The PDK used here is IHP SG13G2 with a modified .lib file: the timing, capacitance and power values were changed, while the .lef, .gds and wire RC files are unchanged. All results below are for the modified .lib, and differ from what the original PDK gives.

File: config.mk
export PLATFORM = ihp-sg13g2
export DESIGN_NAME = acti_pipe_flat
export DESIGN_NICKNAME = d
export VERILOG_FILES = /design/src/rtl/acti_pkg.sv /design/src/rtl/acti_if.sv /design/src/rtl/acti_lane.sv /design/src/rtl/acti_pipe.sv /design/src/flat_wrapper.sv
export SDC_FILE = /design/constraint.sdc
export NUM_CORES = 1
export LEC_CHECK = 0
export ABC_AREA = 1
export ABC_CLOCK_PERIOD_IN_PS = 3450
export BUFFER_PORTS_ARGS = -buffer_cell sg13g2_buf_2
export CORE_UTILIZATION = 45
export CTS_CLUSTER_DIAMETER = 30
export DETAILED_ROUTE_END_ITERATION = 6
export LIB_FILES = /design/modified/sg13g2_stdcell_typ_1p20V_25C.lib
export PLACE_DENSITY = 0.71
export SLEW_MARGIN = 20
export SYNTH_ARGS = -nofsm -noshare
export SYNTH_HDL_FRONTEND = slang
export SYNTH_HIERARCHICAL = 1
export SYNTH_SLANG_ARGS = --single-unit
File: constraint.sdc
create_clock -name clk -period 3.45 [get_ports clk]
set_clock_uncertainty 0.1 [all_clocks]
set_input_delay 0 -clock clk [delete_from_list [all_inputs] [get_ports clk]]
set_output_delay 0 -clock clk [all_outputs]
set_load 0.1 [all_outputs]
File: src/rtl/acti_pkg.sv
// Shared types and default sizing for the activation pipe.
//   acti_mode_e : activation function selector (BYPASS, RELU, CLIP, LEAKY)
//   ACTI_*      : default parameter values for the stream and counters
package acti_pkg;

    typedef enum logic [1:0] {
        BYPASS = 2'd0,
        RELU   = 2'd1,
        CLIP   = 2'd2,
        LEAKY  = 2'd3
    } acti_mode_e;

    localparam int ACTI_AXI_DATA_WIDTH = 128;
    localparam int ACTI_ELEM_WIDTH     = 8;
    localparam int ACTI_CNT_WIDTH      = 32;

endpackage

File: src/rtl/acti_if.sv
// AXI-Stream bundle used for both the input and output side of acti_pipe.
//   tvalid/tdata/tkeep/tlast : driven by master
//   tready                   : driven by slave
interface acti_if
    import acti_pkg::*;
#(
    parameter int AXI_DATA_WIDTH = ACTI_AXI_DATA_WIDTH
) ();
    localparam int KEEP_WIDTH = AXI_DATA_WIDTH / 8;

    logic                      tvalid;
    logic                      tready;
    logic [AXI_DATA_WIDTH-1:0] tdata;
    logic [KEEP_WIDTH-1:0]     tkeep;
    logic                      tlast;

    modport master (output tvalid, tdata, tkeep, tlast, input tready);
    modport slave  (input tvalid, tdata, tkeep, tlast, output tready);
endinterface

File: src/rtl/acti_lane.sv
// Combinational activation for a single signed element.
//   x_i     : element, two's complement
//   keep_i  : byte enables covering this element; all zero forces output 0
//   mode_i  : activation function
//   clip_i  : unsigned upper bound for CLIP
//   shift_i : arithmetic right shift applied to negatives in LEAKY
//   y_o     : result
module acti_lane
    import acti_pkg::*;
#(
    parameter int ELEM_WIDTH = ACTI_ELEM_WIDTH
) (
    input  logic [ELEM_WIDTH-1:0]   x_i,
    input  logic [ELEM_WIDTH/8-1:0] keep_i,
    input  acti_mode_e              mode_i,
    input  logic [ELEM_WIDTH-1:0]   clip_i,
    input  logic [2:0]              shift_i,
    output logic [ELEM_WIDTH-1:0]   y_o
);
    logic signed [ELEM_WIDTH-1:0] x_s;
    logic signed [ELEM_WIDTH-1:0] shr;
    logic                         neg;

    assign x_s = $signed(x_i);
    // >>> on a signed operand sign-extends, which rounds toward -inf
    assign shr = x_s >>> shift_i;
    assign neg = x_i[ELEM_WIDTH-1];

    always_comb begin
        y_o = '0;
        if (|keep_i) begin
            case (mode_i)
                BYPASS: y_o = x_i;
                RELU:   y_o = neg ? '0 : x_i;
                // x is known non-negative past the first test, so an
                // unsigned compare against clip is exact
                CLIP:   y_o = neg ? '0 : ((x_i > clip_i) ? clip_i : x_i);
                LEAKY:  y_o = neg ? shr : x_i;
                default: y_o = x_i;
            endcase
        end
    end
endmodule

File: src/rtl/acti_pipe.sv
// Per-element activation on an AXI-Stream, one beat per cycle, 1-cycle latency.
//   clk, rst_n     : clock, synchronous active-low reset
//   s_axis         : input stream (slave side)
//   m_axis         : output stream (master side), driven from a 2-entry FIFO head
//   cfg_mode/clip/shift : activation config, sampled on the first beat of a packet
//   busy           : data buffered or a packet still open
//   stat_pkt_cnt   : accepted tlast beats (wrapping)
//   stat_beat_cnt  : accepted beats (wrapping)
module acti_pipe
    import acti_pkg::*;
#(
    parameter int AXI_DATA_WIDTH = ACTI_AXI_DATA_WIDTH,
    parameter int ELEM_WIDTH     = ACTI_ELEM_WIDTH,
    parameter int CNT_WIDTH      = ACTI_CNT_WIDTH
) (
    input  logic                  clk,
    input  logic                  rst_n,
    acti_if.slave                 s_axis,
    acti_if.master                m_axis,
    input  logic [1:0]            cfg_mode,
    input  logic [ELEM_WIDTH-1:0] cfg_clip,
    input  logic [2:0]            cfg_shift,
    output logic                  busy,
    output logic [CNT_WIDTH-1:0]  stat_pkt_cnt,
    output logic [CNT_WIDTH-1:0]  stat_beat_cnt
);
    localparam int NUM_LANES  = AXI_DATA_WIDTH / ELEM_WIDTH;
    localparam int KEEP_WIDTH = AXI_DATA_WIDTH / 8;
    localparam int LANE_KEEP  = ELEM_WIDTH / 8;

    // packet / config state
    logic                  in_pkt_q, in_pkt_d;
    acti_mode_e            mode_q, mode_d;
    logic [ELEM_WIDTH-1:0] clip_q, clip_d;
    logic [2:0]            shift_q, shift_d;

    // 2-entry FIFO
    logic [1:0][AXI_DATA_WIDTH-1:0] dat_q, dat_d;
    logic [1:0][KEEP_WIDTH-1:0]     kp_q, kp_d;
    logic [1:0]                     lst_q, lst_d;
    logic                           wr_q, wr_d;
    logic                           rd_q, rd_d;
    logic [1:0]                     cnt_q, cnt_d;

    logic [CNT_WIDTH-1:0] pkt_cnt_q, pkt_cnt_d;
    logic [CNT_WIDTH-1:0] beat_cnt_q, beat_cnt_d;

    logic                  push, pop;
    acti_mode_e            eff_mode;
    logic [ELEM_WIDTH-1:0] eff_clip;
    logic [2:0]            eff_shift;
    logic [NUM_LANES-1:0][ELEM_WIDTH-1:0] res;

    // Ready depends on occupancy only, so no combinational path from m_axis.tready
    assign s_axis.tready = (cnt_q != 2'd2);
    assign m_axis.tvalid = (cnt_q != 2'd0);
    assign m_axis.tdata  = dat_q[rd_q];
    assign m_axis.tkeep  = kp_q[rd_q];
    assign m_axis.tlast  = lst_q[rd_q];

    assign push = s_axis.tvalid & s_axis.tready;
    assign pop  = m_axis.tvalid & m_axis.tready;

    // The first beat of a packet uses the live cfg (the value being captured);
    // later beats use the held copy.
    assign eff_mode  = in_pkt_q ? mode_q  : acti_mode_e'(cfg_mode);
    assign eff_clip  = in_pkt_q ? clip_q  : cfg_clip;
    assign eff_shift = in_pkt_q ? shift_q : cfg_shift;

    for (genvar i = 0; i < NUM_LANES; i++) begin : g_lane
        acti_lane #(.ELEM_WIDTH(ELEM_WIDTH)) u_lane (
            .x_i     (s_axis.tdata[i*ELEM_WIDTH +: ELEM_WIDTH]),
            .keep_i  (s_axis.tkeep[i*LANE_KEEP +: LANE_KEEP]),
            .mode_i  (eff_mode),
            .clip_i  (eff_clip),
            .shift_i (eff_shift),
            .y_o     (res[i])
        );
    end

    always_comb begin
        in_pkt_d   = in_pkt_q;
        mode_d     = mode_q;
        clip_d     = clip_q;
        shift_d    = shift_q;
        dat_d      = dat_q;
        kp_d       = kp_q;
        lst_d      = lst_q;
        wr_d       = wr_q;
        rd_d       = rd_q;
        pkt_cnt_d  = pkt_cnt_q;
        beat_cnt_d = beat_cnt_q;

        if (push) begin
            if (!in_pkt_q) begin
                mode_d  = acti_mode_e'(cfg_mode);
                clip_d  = cfg_clip;
                shift_d = cfg_shift;
            end
            in_pkt_d    = ~s_axis.tlast;
            dat_d[wr_q] = res;
            kp_d[wr_q]  = s_axis.tkeep;
            lst_d[wr_q] = s_axis.tlast;
            wr_d        = ~wr_q;
            beat_cnt_d  = beat_cnt_q + CNT_WIDTH'(1);
            if (s_axis.tlast) pkt_cnt_d = pkt_cnt_q + CNT_WIDTH'(1);
        end
        if (pop) rd_d = ~rd_q;
        cnt_d = cnt_q + 2'(push) - 2'(pop);
    end

    always_ff @(posedge clk) begin
        if (!rst_n) begin
            in_pkt_q   <= 1'b0;
            mode_q     <= BYPASS;
            clip_q     <= '0;
            shift_q    <= '0;
            dat_q      <= '0;
            kp_q       <= '0;
            lst_q      <= '0;
            wr_q       <= 1'b0;
            rd_q       <= 1'b0;
            cnt_q      <= '0;
            pkt_cnt_q  <= '0;
            beat_cnt_q <= '0;
        end else begin
            in_pkt_q   <= in_pkt_d;
            mode_q     <= mode_d;
            clip_q     <= clip_d;
            shift_q    <= shift_d;
            dat_q      <= dat_d;
            kp_q       <= kp_d;
            lst_q      <= lst_d;
            wr_q       <= wr_d;
            rd_q       <= rd_d;
            cnt_q      <= cnt_d;
            pkt_cnt_q  <= pkt_cnt_d;
            beat_cnt_q <= beat_cnt_d;
        end
    end

    assign busy          = (cnt_q != 2'd0) | in_pkt_q;
    assign stat_pkt_cnt  = pkt_cnt_q;
    assign stat_beat_cnt = beat_cnt_q;
endmodule

File: src/flat_wrapper.sv
// flat-port wrapper written by rule: the top's interface ports become plain ports
module acti_pipe_flat import acti_pkg::*;
#(
    parameter int AXI_DATA_WIDTH = ACTI_AXI_DATA_WIDTH,
    parameter int ELEM_WIDTH     = ACTI_ELEM_WIDTH,
    parameter int CNT_WIDTH      = ACTI_CNT_WIDTH
)
  (clk, rst_n, cfg_mode, cfg_clip, cfg_shift, busy, stat_pkt_cnt, stat_beat_cnt, s_axis_tvalid, s_axis_tdata, s_axis_tkeep, s_axis_tlast, s_axis_tready, m_axis_tvalid, m_axis_tdata, m_axis_tkeep, m_axis_tlast, m_axis_tready);
  acti_if #(.AXI_DATA_WIDTH(AXI_DATA_WIDTH)) s_axis_i ();
  acti_if #(.AXI_DATA_WIDTH(AXI_DATA_WIDTH)) m_axis_i ();
  input  logic clk;
  input  logic rst_n;
  input  logic [1:0] cfg_mode;
  input  logic [ELEM_WIDTH-1:0] cfg_clip;
  input  logic [2:0] cfg_shift;
  output logic busy;
  output logic [CNT_WIDTH-1:0] stat_pkt_cnt;
  output logic [CNT_WIDTH-1:0] stat_beat_cnt;
  input wire logic [$bits(s_axis_i.tvalid)-1:0] s_axis_tvalid;
  input wire logic [$bits(s_axis_i.tdata)-1:0] s_axis_tdata;
  input wire logic [$bits(s_axis_i.tkeep)-1:0] s_axis_tkeep;
  input wire logic [$bits(s_axis_i.tlast)-1:0] s_axis_tlast;
  output wire logic [$bits(s_axis_i.tready)-1:0] s_axis_tready;
  output wire logic [$bits(m_axis_i.tvalid)-1:0] m_axis_tvalid;
  output wire logic [$bits(m_axis_i.tdata)-1:0] m_axis_tdata;
  output wire logic [$bits(m_axis_i.tkeep)-1:0] m_axis_tkeep;
  output wire logic [$bits(m_axis_i.tlast)-1:0] m_axis_tlast;
  input wire logic [$bits(m_axis_i.tready)-1:0] m_axis_tready;
  assign s_axis_i.tvalid = s_axis_tvalid;
  assign s_axis_i.tdata = s_axis_tdata;
  assign s_axis_i.tkeep = s_axis_tkeep;
  assign s_axis_i.tlast = s_axis_tlast;
  assign s_axis_tready = s_axis_i.tready;
  assign m_axis_tvalid = m_axis_i.tvalid;
  assign m_axis_tdata = m_axis_i.tdata;
  assign m_axis_tkeep = m_axis_i.tkeep;
  assign m_axis_tlast = m_axis_i.tlast;
  assign m_axis_i.tready = m_axis_tready;
  acti_pipe #(.AXI_DATA_WIDTH(AXI_DATA_WIDTH), .ELEM_WIDTH(ELEM_WIDTH), .CNT_WIDTH(CNT_WIDTH)) u_core (.clk(clk), .rst_n(rst_n), .s_axis(s_axis_i), .m_axis(m_axis_i), .cfg_mode(cfg_mode), .cfg_clip(cfg_clip), .cfg_shift(cfg_shift), .busy(busy), .stat_pkt_cnt(stat_pkt_cnt), .stat_beat_cnt(stat_beat_cnt));
endmodule
File: ihp-sg13g2_excerpts/config.mk
# From ihp-sg13g2/config.mk (excerpt)
# The design's config.mk overrides what is set with ?=.
export DONT_USE_CELLS += \
sg13g2_lgcp_1 \
sg13g2_sighold \
sg13g2_slgcp_1 \
sg13g2_dfrbp_2
export CORE_MARGIN ?= 17.5
export PLACE_DENSITY ?= 0.65
export MIN_ROUTING_LAYER    ?= Metal2
export MAX_ROUTING_LAYER    ?= Metal5
File: ihp-sg13g2_excerpts/tech.lef
# From ihp-sg13g2/lef/sg13g2_tech.lef (excerpt)
LAYER Metal1
  TYPE ROUTING ;
  DIRECTION HORIZONTAL ;
  PITCH 0.42 ;
  WIDTH 0.16 ;
END Metal1
LAYER Metal2
  TYPE ROUTING ;
  DIRECTION VERTICAL ;
  PITCH 0.48 ;
  WIDTH 0.20 ;
END Metal2
LAYER Metal3
  TYPE ROUTING ;
  DIRECTION HORIZONTAL ;
  PITCH 0.42 ;
  WIDTH 0.20 ;
END Metal3
LAYER Metal4
  TYPE ROUTING ;
  DIRECTION VERTICAL ;
  PITCH 0.48 ;
  WIDTH 0.20 ;
END Metal4
LAYER Metal5
  TYPE ROUTING ;
  DIRECTION HORIZONTAL ;
  PITCH 0.42 ;
  WIDTH 0.20 ;
END Metal5
# From ihp-sg13g2/lef/sg13g2_stdcell.lef (excerpt)
SITE CoreSite
  CLASS CORE ;
  SIZE 0.48 BY 3.78 ;
END CoreSite
File: ihp-sg13g2_excerpts/setRC.tcl
# From ihp-sg13g2/setRC.tcl (excerpt)
# Resistance in kohm and capacitance in pF, per um of wire. Final timing uses extracted values instead.
set_layer_rc -layer Metal2 -resistance 2.53519E-03 -capacitance 1.69121E-04
set_layer_rc -layer Metal3 -resistance 1.54329E-03 -capacitance 1.82832E-04
set_layer_rc -layer Metal4 -resistance 6.31424E-04 -capacitance 1.66454E-04
set_layer_rc -layer Metal5 -resistance 6.84051E-04 -capacitance 8.57431E-05
set_wire_rc -signal -resistance 2.07259E-03 -capacitance 1.73072E-04
set_wire_rc -clock -resistance 2.48603E-03 -capacitance 1.44812E-04
File: ihp-sg13g2_excerpts/modified/cells.lib
/* modified .lib (not the original values) */
/* An excerpt, not the whole library; the values are the modified ones that the flow read. Cells:
   for some kinds of gate, the type with the most instances after synthesis. It also covers part of
   the worst setup path after synthesis. Delay tables are given for some arcs of that path, cut to
   the rows and columns near its slews and loads. The other tables are samples, cut to their first
   index points. Everything else is left out. */
/* /design/modified/sg13g2_stdcell_typ_1p20V_25C.lib (modified) */
library (sg13g2_stdcell_typ_1p20V_25C) {
  delay_model : table_lookup;
  capacitive_load_unit (1,pf);
  leakage_power_unit : "1pW";
  time_unit : "1ns";
  voltage_unit : "1V";
  nom_voltage : 1.2;
  power_lut_template (POWER_7x7ds1) {
    variable_1 : input_transition_time;
    variable_2 : total_output_net_capacitance;
  }
  lu_table_template (TIMING_DELAY_7x7ds1) {
    variable_1 : input_net_transition;
    variable_2 : total_output_net_capacitance;
  }
  power_lut_template (passive_POWER_7x1ds1) {
    variable_1 : input_transition_time;
  }
  cell (sg13g2_a21oi_1) {
    area : 9.072;
    cell_leakage_power : 51.5147;
    pin (Y) {
      direction : "output";
      function : "!((A1*A2)+B1)";
      timing () {
        related_pin : "A1";
        timing_sense : negative_unate;
        timing_type : combinational;
        cell_rise (TIMING_DELAY_7x7ds1) {
          index_1 ("0.0186, 0.0966");
          index_2 ("0.001, 0.0234, 0.039");
          values ( \
            "0.050663, 0.192999, 0.290235", \
            "0.0784596, 0.228055, 0.325749" \
          );
        }
      }
      internal_power () {
        related_pin : "B1";
        rise_power (POWER_7x7ds1) {
          index_1 ("0.0186, 0.0966, 0.174");
          index_2 ("0.001, 0.0234");
          values ( \
            "0.00266778, 0.00320006", \
            "0.00259707, 0.00290401", \
            "0.00278027, 0.00281295" \
          );
        }
      }
    }
    pin (A1) {
      direction : "input";
      capacitance : 0.00253169;
    }
    pin (A2) {
      direction : "input";
      capacitance : 0.00256157;
    }
    pin (B1) {
      direction : "input";
      capacitance : 0.00241776;
    }
  }
  cell (sg13g2_and2_1) {
    area : 9.072;
    cell_leakage_power : 118.345;
    pin (X) {
      direction : "output";
      function : "(A*B)";
      timing () {
        related_pin : "A";
        timing_sense : positive_unate;
        timing_type : combinational;
        cell_rise (TIMING_DELAY_7x7ds1) {
          index_1 ("0.3294, 0.6408");
          index_2 ("0.001, 0.0234");
          values ( \
            "0.113594, 0.169455", \
            "0.143849, 0.205229" \
          );
        }
      }
    }
    pin (A) {
      direction : "input";
      capacitance : 0.00272054;
    }
    pin (B) {
      direction : "input";
      capacitance : 0.00271365;
    }
  }
  cell (sg13g2_buf_1) {
    area : 7.2576;
    cell_leakage_power : 78.3251;
    pin (X) {
      direction : "output";
      function : "A";
      timing () {
        related_pin : "A";
        timing_sense : positive_unate;
        timing_type : combinational;
        cell_rise (TIMING_DELAY_7x7ds1) {
          index_1 ("0.0186, 0.0966");
          index_2 ("0.001, 0.0234");
          values ( \
            "0.0357846, 0.0830268", \
            "0.0597415, 0.107444" \
          );
        }
      }
    }
    pin (A) {
      direction : "input";
      capacitance : 0.00199178;
    }
  }
  cell (sg13g2_dfrbpq_1) {
    area : 48.9888;
    cell_leakage_power : 352.256;
    pin (Q) {
      direction : "output";
      function : "IQ";
      timing () {
        related_pin : "CLK";
        timing_sense : non_unate;
        timing_type : rising_edge;
        cell_rise (TIMING_DELAY_7x7ds1) {
          index_1 ("0.0186, 0.0966");
          index_2 ("0.108, 0.18");
          values ( \
            "0.383279, 0.550587", \
            "0.415184, 0.5826" \
          );
        }
      }
    }
    pin (CLK) {
      direction : "input";
      capacitance : 0.00326822;
      internal_power () {
        rise_power (passive_POWER_7x1ds1) {
          index_1 ("0.0186, 0.0966");
          values ( \
            "0.0145818, 0.0140719" \
          );
        }
      }
    }
    pin (D) {
      direction : "input";
      capacitance : 0.00167515;
    }
    pin (RESET_B) {
      direction : "input";
      capacitance : 0.00600226;
    }
    ff (IQ,IQN) {
      clear : "RESET_B'";
      clocked_on : "CLK";
      next_state : "D";
    }
  }
  cell (sg13g2_inv_1) {
    area : 5.4432;
    cell_leakage_power : 28.9815;
    pin (Y) {
      direction : "output";
      function : "!(A)";
      timing () {
        related_pin : "A";
        timing_sense : negative_unate;
        timing_type : combinational;
        cell_rise (TIMING_DELAY_7x7ds1) {
          index_1 ("0.0186, 0.0966, 0.174");
          index_2 ("0.001, 0.0234");
          values ( \
            "0.0230325, 0.0950845", \
            "0.0446134, 0.142664", \
            "0.0553944, 0.180354" \
          );
        }
      }
    }
    pin (A) {
      direction : "input";
      capacitance : 0.00226529;
    }
  }
  cell (sg13g2_mux2_1) {
    area : 18.144;
    cell_leakage_power : 174.901;
    pin (X) {
      direction : "output";
      function : "(!S*A0)+(S*A1)";
      timing () {
        related_pin : "A0";
        timing_sense : positive_unate;
        timing_type : combinational;
        cell_rise (TIMING_DELAY_7x7ds1) {
          index_1 ("0.0186, 0.0966");
          index_2 ("0.001, 0.0234, 0.039");
          values ( \
            "0.0692086, 0.131073, 0.169959", \
            "0.100319, 0.162475, 0.201445" \
          );
        }
      }
    }
    pin (A0) {
      direction : "input";
      capacitance : 0.0030308;
    }
    pin (A1) {
      direction : "input";
      capacitance : 0.00314422;
    }
    pin (S) {
      direction : "input";
      capacitance : 0.00550484;
    }
  }
  cell (sg13g2_nand2_1) {
    area : 7.2576;
    cell_leakage_power : 51.1847;
    pin (Y) {
      direction : "output";
      function : "!(A*B)";
    }
    pin (A) {
      direction : "input";
      capacitance : 0.00230874;
    }
    pin (B) {
      direction : "input";
      capacitance : 0.0023825;
    }
  }
  cell (sg13g2_nand4_1) {
    area : 10.8864;
    pin (Y) {
      direction : "output";
      function : "!(A*B*C*D)";
      timing () {
        related_pin : "A";
        timing_sense : negative_unate;
        timing_type : combinational;
        cell_fall (TIMING_DELAY_7x7ds1) {
          index_1 ("0.0966, 0.174");
          index_2 ("0.001, 0.0234");
          values ( \
            "0.0799524, 0.258721", \
            "0.0976349, 0.290635" \
          );
        }
      }
    }
    pin (A) {
      direction : "input";
      capacitance : 0.00229682;
    }
    pin (B) {
      direction : "input";
      capacitance : 0.00240827;
    }
    pin (C) {
      direction : "input";
      capacitance : 0.00242326;
    }
    pin (D) {
      direction : "input";
      capacitance : 0.00239947;
    }
  }
  cell (sg13g2_nor2_1) {
    area : 7.2576;
    cell_leakage_power : 43.9495;
    pin (Y) {
      direction : "output";
      function : "!(A+B)";
    }
    pin (A) {
      direction : "input";
      capacitance : 0.00252376;
    }
    pin (B) {
      direction : "input";
      capacitance : 0.00242282;
    }
  }
  cell (sg13g2_nor2_2) {
    area : 10.8864;
    pin (Y) {
      direction : "output";
      function : "!(A+B)";
      timing () {
        related_pin : "B";
        timing_sense : negative_unate;
        timing_type : combinational;
        cell_rise (TIMING_DELAY_7x7ds1) {
          index_1 ("0.0186, 0.0966");
          index_2 ("0.001, 0.0234");
          values ( \
            "0.0391367, 0.12514", \
            "0.064997, 0.167885" \
          );
        }
      }
    }
    pin (A) {
      direction : "input";
      capacitance : 0.00481676;
    }
    pin (B) {
      direction : "input";
      capacitance : 0.00465159;
    }
  }
  cell (sg13g2_o21ai_1) {
    area : 9.072;
    cell_leakage_power : 74.7176;
    pin (Y) {
      direction : "output";
      function : "!((A1+A2)*B1)";
      timing () {
        related_pin : "A1";
        timing_sense : negative_unate;
        timing_type : combinational;
        cell_rise (TIMING_DELAY_7x7ds1) {
          index_1 ("0.0186, 0.0966, 0.174");
          index_2 ("0.001, 0.0234, 0.039");
          values ( \
            "0.0614942, 0.205737, 0.304505", \
            "0.0877204, 0.235549, 0.334578", \
            "0.104773, 0.261064, 0.360455" \
          );
        }
      }
      internal_power () {
        related_pin : "B1";
        rise_power (POWER_7x7ds1) {
          index_1 ("0.0186, 0.0966");
          index_2 ("0.001, 0.0234");
          values ( \
            "0.00172614, 0.00224959", \
            "0.00156982, 0.00200902" \
          );
        }
      }
    }
    pin (A1) {
      direction : "input";
      capacitance : 0.00273096;
    }
    pin (A2) {
      direction : "input";
      capacitance : 0.00270589;
    }
    pin (B1) {
      direction : "input";
      capacitance : 0.0025998;
    }
  }
  cell (sg13g2_tiehi) {
    area : 7.2576;
    cell_leakage_power : 44.1302;
    pin (L_HI) {
      direction : "output";
      function : "1";
    }
  }
  cell (sg13g2_xnor2_1) {
    area : 14.5152;
    cell_leakage_power : 173.343;
    pin (Y) {
      direction : "output";
      function : "!(A^B)";
      timing () {
        related_pin : "A";
        timing_sense : non_unate;
        timing_type : combinational;
        cell_rise (TIMING_DELAY_7x7ds1) {
          index_1 ("0.0186, 0.0966, 0.174");
          index_2 ("0.001, 0.0234");
          values ( \
            "0.0522203, 0.178958", \
            "0.0786603, 0.20984", \
            "0.0950853, 0.236512" \
          );
        }
      }
    }
    pin (A) {
      direction : "input";
      capacitance : 0.00522826;
    }
    pin (B) {
      direction : "input";
      capacitance : 0.00473213;
    }
  }
}
# results with the modified .lib
* The excerpt's cells in the synthesized netlist *
instances and area
  cell type         count  area (sq um)
  nand2_1           567    4115.1
  o21ai_1           531    4817.2
  a21oi_1           489    4436.2
  inv_1             464    2525.6
  dfrbpq_1          372    18223.8
  nor2_1            236    1712.8
  mux2_1            145    2630.9
  buf_1             128    929.0
  and2_1            103    934.4
  nor2_2            48     522.5
  xnor2_1           33     479.0
  nand4_1           25     272.2
  tiehi             1      7.3
  other types (22)  1107   11349.0
  total             4249   52955.0

* Cell delays on the worst setup path before layout *
OpenSTA, ideal clock, no wires.

start of the path
  kind = register to register
  launch clock arrival = 0.0000 ns

arc by arc
  cell type  arc     edge in and out  slew at the input (ns)  fanout  load capacitance (pF)  cell delay (ns)  arrival at the output (ns)
  dfrbpq_1   CLK->Q  rise->rise       0.0000                  4       0.1080                 0.3757           0.3757
  and2_1     A->X    rise->rise       0.3715                  2       0.0064                 0.1315           0.5072
  nand2_2    A->Y    rise->fall       0.0387                  3       0.0101                 0.0520           0.5592
  nor3_2     B->Y    fall->rise       0.0436                  5       0.0120                 0.1538           0.7129
  nand4_1    A->Y    rise->fall       0.1429                  2       0.0073                 0.1432           0.8561
  nor2b_2    A->Y    fall->rise       0.1524                  5       0.0120                 0.1248           0.9809
  nand4_1    A->Y    rise->fall       0.1102                  3       0.0088                 0.1458           1.1267
  nor2b_2    A->Y    fall->rise       0.1659                  4       0.0096                 0.1172           1.2439
  nand4_1    A->Y    rise->fall       0.1017                  3       0.0087                 0.1430           1.3870
  nor2b_2    A->Y    fall->rise       0.1659                  4       0.0096                 0.1172           1.5042
  nand4_1    A->Y    rise->fall       0.1016                  3       0.0087                 0.1430           1.6472
  nor2b_2    A->Y    fall->rise       0.1659                  4       0.0100                 0.1190           1.7663
  nand4_1    A->Y    rise->fall       0.1034                  3       0.0087                 0.1436           1.9098
  nor2b_2    A->Y    fall->rise       0.1660                  4       0.0096                 0.1173           2.0271
  nand4_1    A->Y    rise->fall       0.1017                  3       0.0091                 0.1459           2.1730
  nand2_1    A->Y    fall->rise       0.1693                  1       0.0046                 0.0678           2.2408
  nand2_2    A->Y    rise->fall       0.0544                  1       0.0045                 0.0440           2.2848
  nor2_2     B->Y    fall->rise       0.0316                  1       0.0017                 0.0461           2.3309

at the end point
  arrival time = 2.3309 ns
  data required time = 3.2488 ns
  path slack = 0.9179 ns

# results with the modified .lib
==> results_dict.tcl <==
set metrics [dict create \
    wire_per_inst_um 25.3 \
    die_area_mm2 0.143 \
    fin_crit_ps 2920 \
    critPathArrivalTime_ps 2950 \
    syn_area_mm2 0.0530 \
    yosysWarningCount 20 \
    clk_pin_slew_ps 10 \
    drc 0 \
    cts_root_buf "buf_16" \
    intPower_w 0.0162 \
    p_clk_share_pct 33.8 \
    cts_sinks 372 \
    final_nets 5546 \
    diodes 0 \
    layout-drive-gt1-share_pct 21.5 \
    max_freq_mhz 343 \
    max-vdd-ir-drop_uv 22600 \
    failed_checks "max-fanout violations" \
    cts-resized-gates 0 \
    ys_seq_area_share_pct 34.4 \
    wl_metal4_mm 6.95 \
    p_seq_share_pct 39.9 \
    area_growth_pct 30.6 \
    metal3_length_mm 60.2 \
    layout_common_cells "567 x nand2_1, 531 x o21ai_1, 489 x a21oi_1" \
    postRouteAntennaNets 0 \
    startpoint_type "register" \
    drv_fanout 1 \
    drt_iter0_drc 2097 \
    antenna_found_initial 0 \
    fin_area_mm2 0.0692 \
    die_width_um 378 \
    overflow 0 \
    cts_inserted_buffers 128 \
    finalSetupViolCount 0 \
    place_area_mm2 0.0601 \
    gp_congestion 0.540 \
    netSwitchingPower_w 0.00638 \
    wl_metal2_mm 70.9 \
    yosysUniqueCellTypes 35 \
    crit_type "register to register" \
    h-tree-depth 4 \
    io_pins 374 \
    grt_pass1_vias 31200 \
    dp_hpwl_mm 108 \
    vias_per_cell 5.85 \
    timing.final.crit_share_pct 84.6 \
    slew_headroom_pct 82.0 \
    synth_ff_type "dfrbpq_1" \
    comb_power_share_pct 26.3 \
    p_leak_nw 2490 \
    initial_core_util_pct 45.4 \
    final_hold_viol_count 0 \
    swShare_pct 28.2 \
    cp_max_fo 6 \
    wl_mm 138 \
    core_area_mm2 0.117 \
    fin_setup_tns_ps 0 \
    cts_tree "done" \
    synth_seq_cells 372 \
    dr_total_vias 32000 \
    grt_max_degree 17 \
    required_ps 3480 \
    io_buffers 373 \
    tightest_slew_ps 452 \
    avgSynthCellArea_um2 12.5 \
    slew_viol_final 0 \
    outcome "finished, violations left" \
    tap-cell-count 0 \
    layout_commonest_cell "nand2_1" \
    globalRouteTotalUtil_pct 12.1 \
    crit_path_end_kind "register" \
    power.density_mw_per_mm2 327 \
    clock_latency_ps 240 \
    rsz0062_at_grt "false" \
    dr.pass1.iters 5 \
    row_count 90 \
    cap_violations 0 \
    grt_pass1_wl_mm 208 \
    fp.dieH_um 378 \
    synth_cells 4249 \
    hp-class "primary input to register" \
    cts_buffer_depth 3 \
]
[cell families after synthesis]
group                  Yosys count  synth area share (%)
other                            1                0.0137
AND/OR/NAND/NOR               1623                  26.2
buffers and inverters          858                  11.3
AO/OA/AOI/OAI                 1216                  22.2
XOR/XNOR                        34                 0.932
flip-flops                     372                  34.4
multiplexers                   145                  4.97
[stage by stage]
step / setup WS [ps] / total power [W] / util [%] / hold slack (ps) / instances
final: 531 / 0.0226 / 59.3 / 61.1 / 5468
after global routing: 187 / 0.0234 / 59.3 / 2.83 / 5468
after CTS: 594 / 0.0225 / 58.9 / 0.597 / 5434
after detailed placement: 691 / 0.0148 / 51.5 / 91.2 / 5153
after global placement: 771 / 0.0148 / 51.5 / 80.9 / 5153
after floorplan: 918 / 0.0135 / - / 10.8 / 4620
[cell type report]
| type | count | area, um2 |
|---|---|---|
| clock inverter | 26 | 283 |
| inverter | 681 | 4570 |
| tie | 372 | 2700 |
| timing repair buffer | 811 | 7510 |
| sequential | 372 | 18200 |
| fill | 6408 | 47400 |
| clock buffer | 188 | 7150 |
| multi-input combinational | 3018 | 28700 |
[what timing repair did]
action                                 CTS  global route
endpoints found under the hold margin  140            64
setup endpoints to repair                0             0
setup buffers                            0             0
hold buffers                            67            34
[power groups by stage]
stage	Clock [W]	Sequential, W	Combinational [W]
2_1_floorplan	0	0.00899	0.00448
3_3_place_gp	0	0.00903	0.00575
3_5_place_dp	0	0.00905	0.00580
4_1_cts	0.00764	0.00902	0.00588
5_1_grt	0.00788	0.00906	0.00644
6_report	0.00764	0.00902	0.00596
[routing by layer]
layer / share of wire [%] / track usage (%) / up-vias
Metal3: 44 / 19.5 / 1137
Metal2: 51 / 29.5 / 14500
Metal1: - / - / 16300
Metal5: 0.047 / 0 / -
Metal4: 5.0 / 0.355 / 12
[worst max-delay path, stage by stage, from the launching register on]
cell	delay, ps
dfrbpq_1	180
inv_8	40
nand2_2	40
nand3_1	200
nor3_2	230
nand4_1	180
nor2b_2	160
nand4_1	180
nor2b_2	140
nand4_1	190
nor2b_2	130
nand4_1	160
nor2b_2	140
nand4_1	160
nor2b_2	150
nand4_1	240
nor2_2	140
nor2_2	70
[Yosys cell counts (74+ instances only)]
cell type | instances | area [um2]
inv_2 | 95 | 689
nand2_1 | 567 | 4120
nand3_1 | 282 | 2560
o21ai_1 | 531 | 4820
dfrbpq_1 | 372 | 18200
a22oi_1 | 98 | 1060
inv_1 | 464 | 2530
buf_1 | 128 | 929
inv_4 | 120 | 1310
nor3_1 | 74 | 671
and2_1 | 103 | 934
nand2_2 | 202 | 2200
a21oi_2 | 97 | 1410
a21oi_1 | 489 | 4440
nor2_1 | 236 | 1710
mux2_1 | 145 | 2630
[flip-flops by register name (all words and copies together) (netlist names)]
signal	count
u_core/dat_q	256
u_core/kp_q	32
u_core/stat_beat_cnt	32
u_core/stat_pkt_cnt	32
u_core/clip_q	8
u_core/shift_q	3
u_core/cnt_q	2
u_core/lst_q	2
u_core/mode_q	2
u_core/in_pkt_q	1
u_core/rd_q	1
u_core/wr_q	1
[final timing paths]
check,slack (ps),start,endpoint,cells past startpoint
worst max-delay path,530,u_core/cnt_q[0]$_SDFF_PN0_,u_core/stat_pkt_cnt[31]$_SDFFE_PN0P_,17
worst min-delay path,60,s_axis_tdata[39],u_core/dat_q[39]$_SDFFE_PN0P_,5
worst min register to register,160,u_core/lst_q[1]$_SDFFE_PN0P_,u_core/lst_q[1]$_SDFFE_PN0P_,2
worst max register to register,530,u_core/cnt_q[0]$_SDFF_PN0_,u_core/stat_pkt_cnt[31]$_SDFFE_PN0P_,17
No activity file was read; power rests on OpenSTA's default activity.
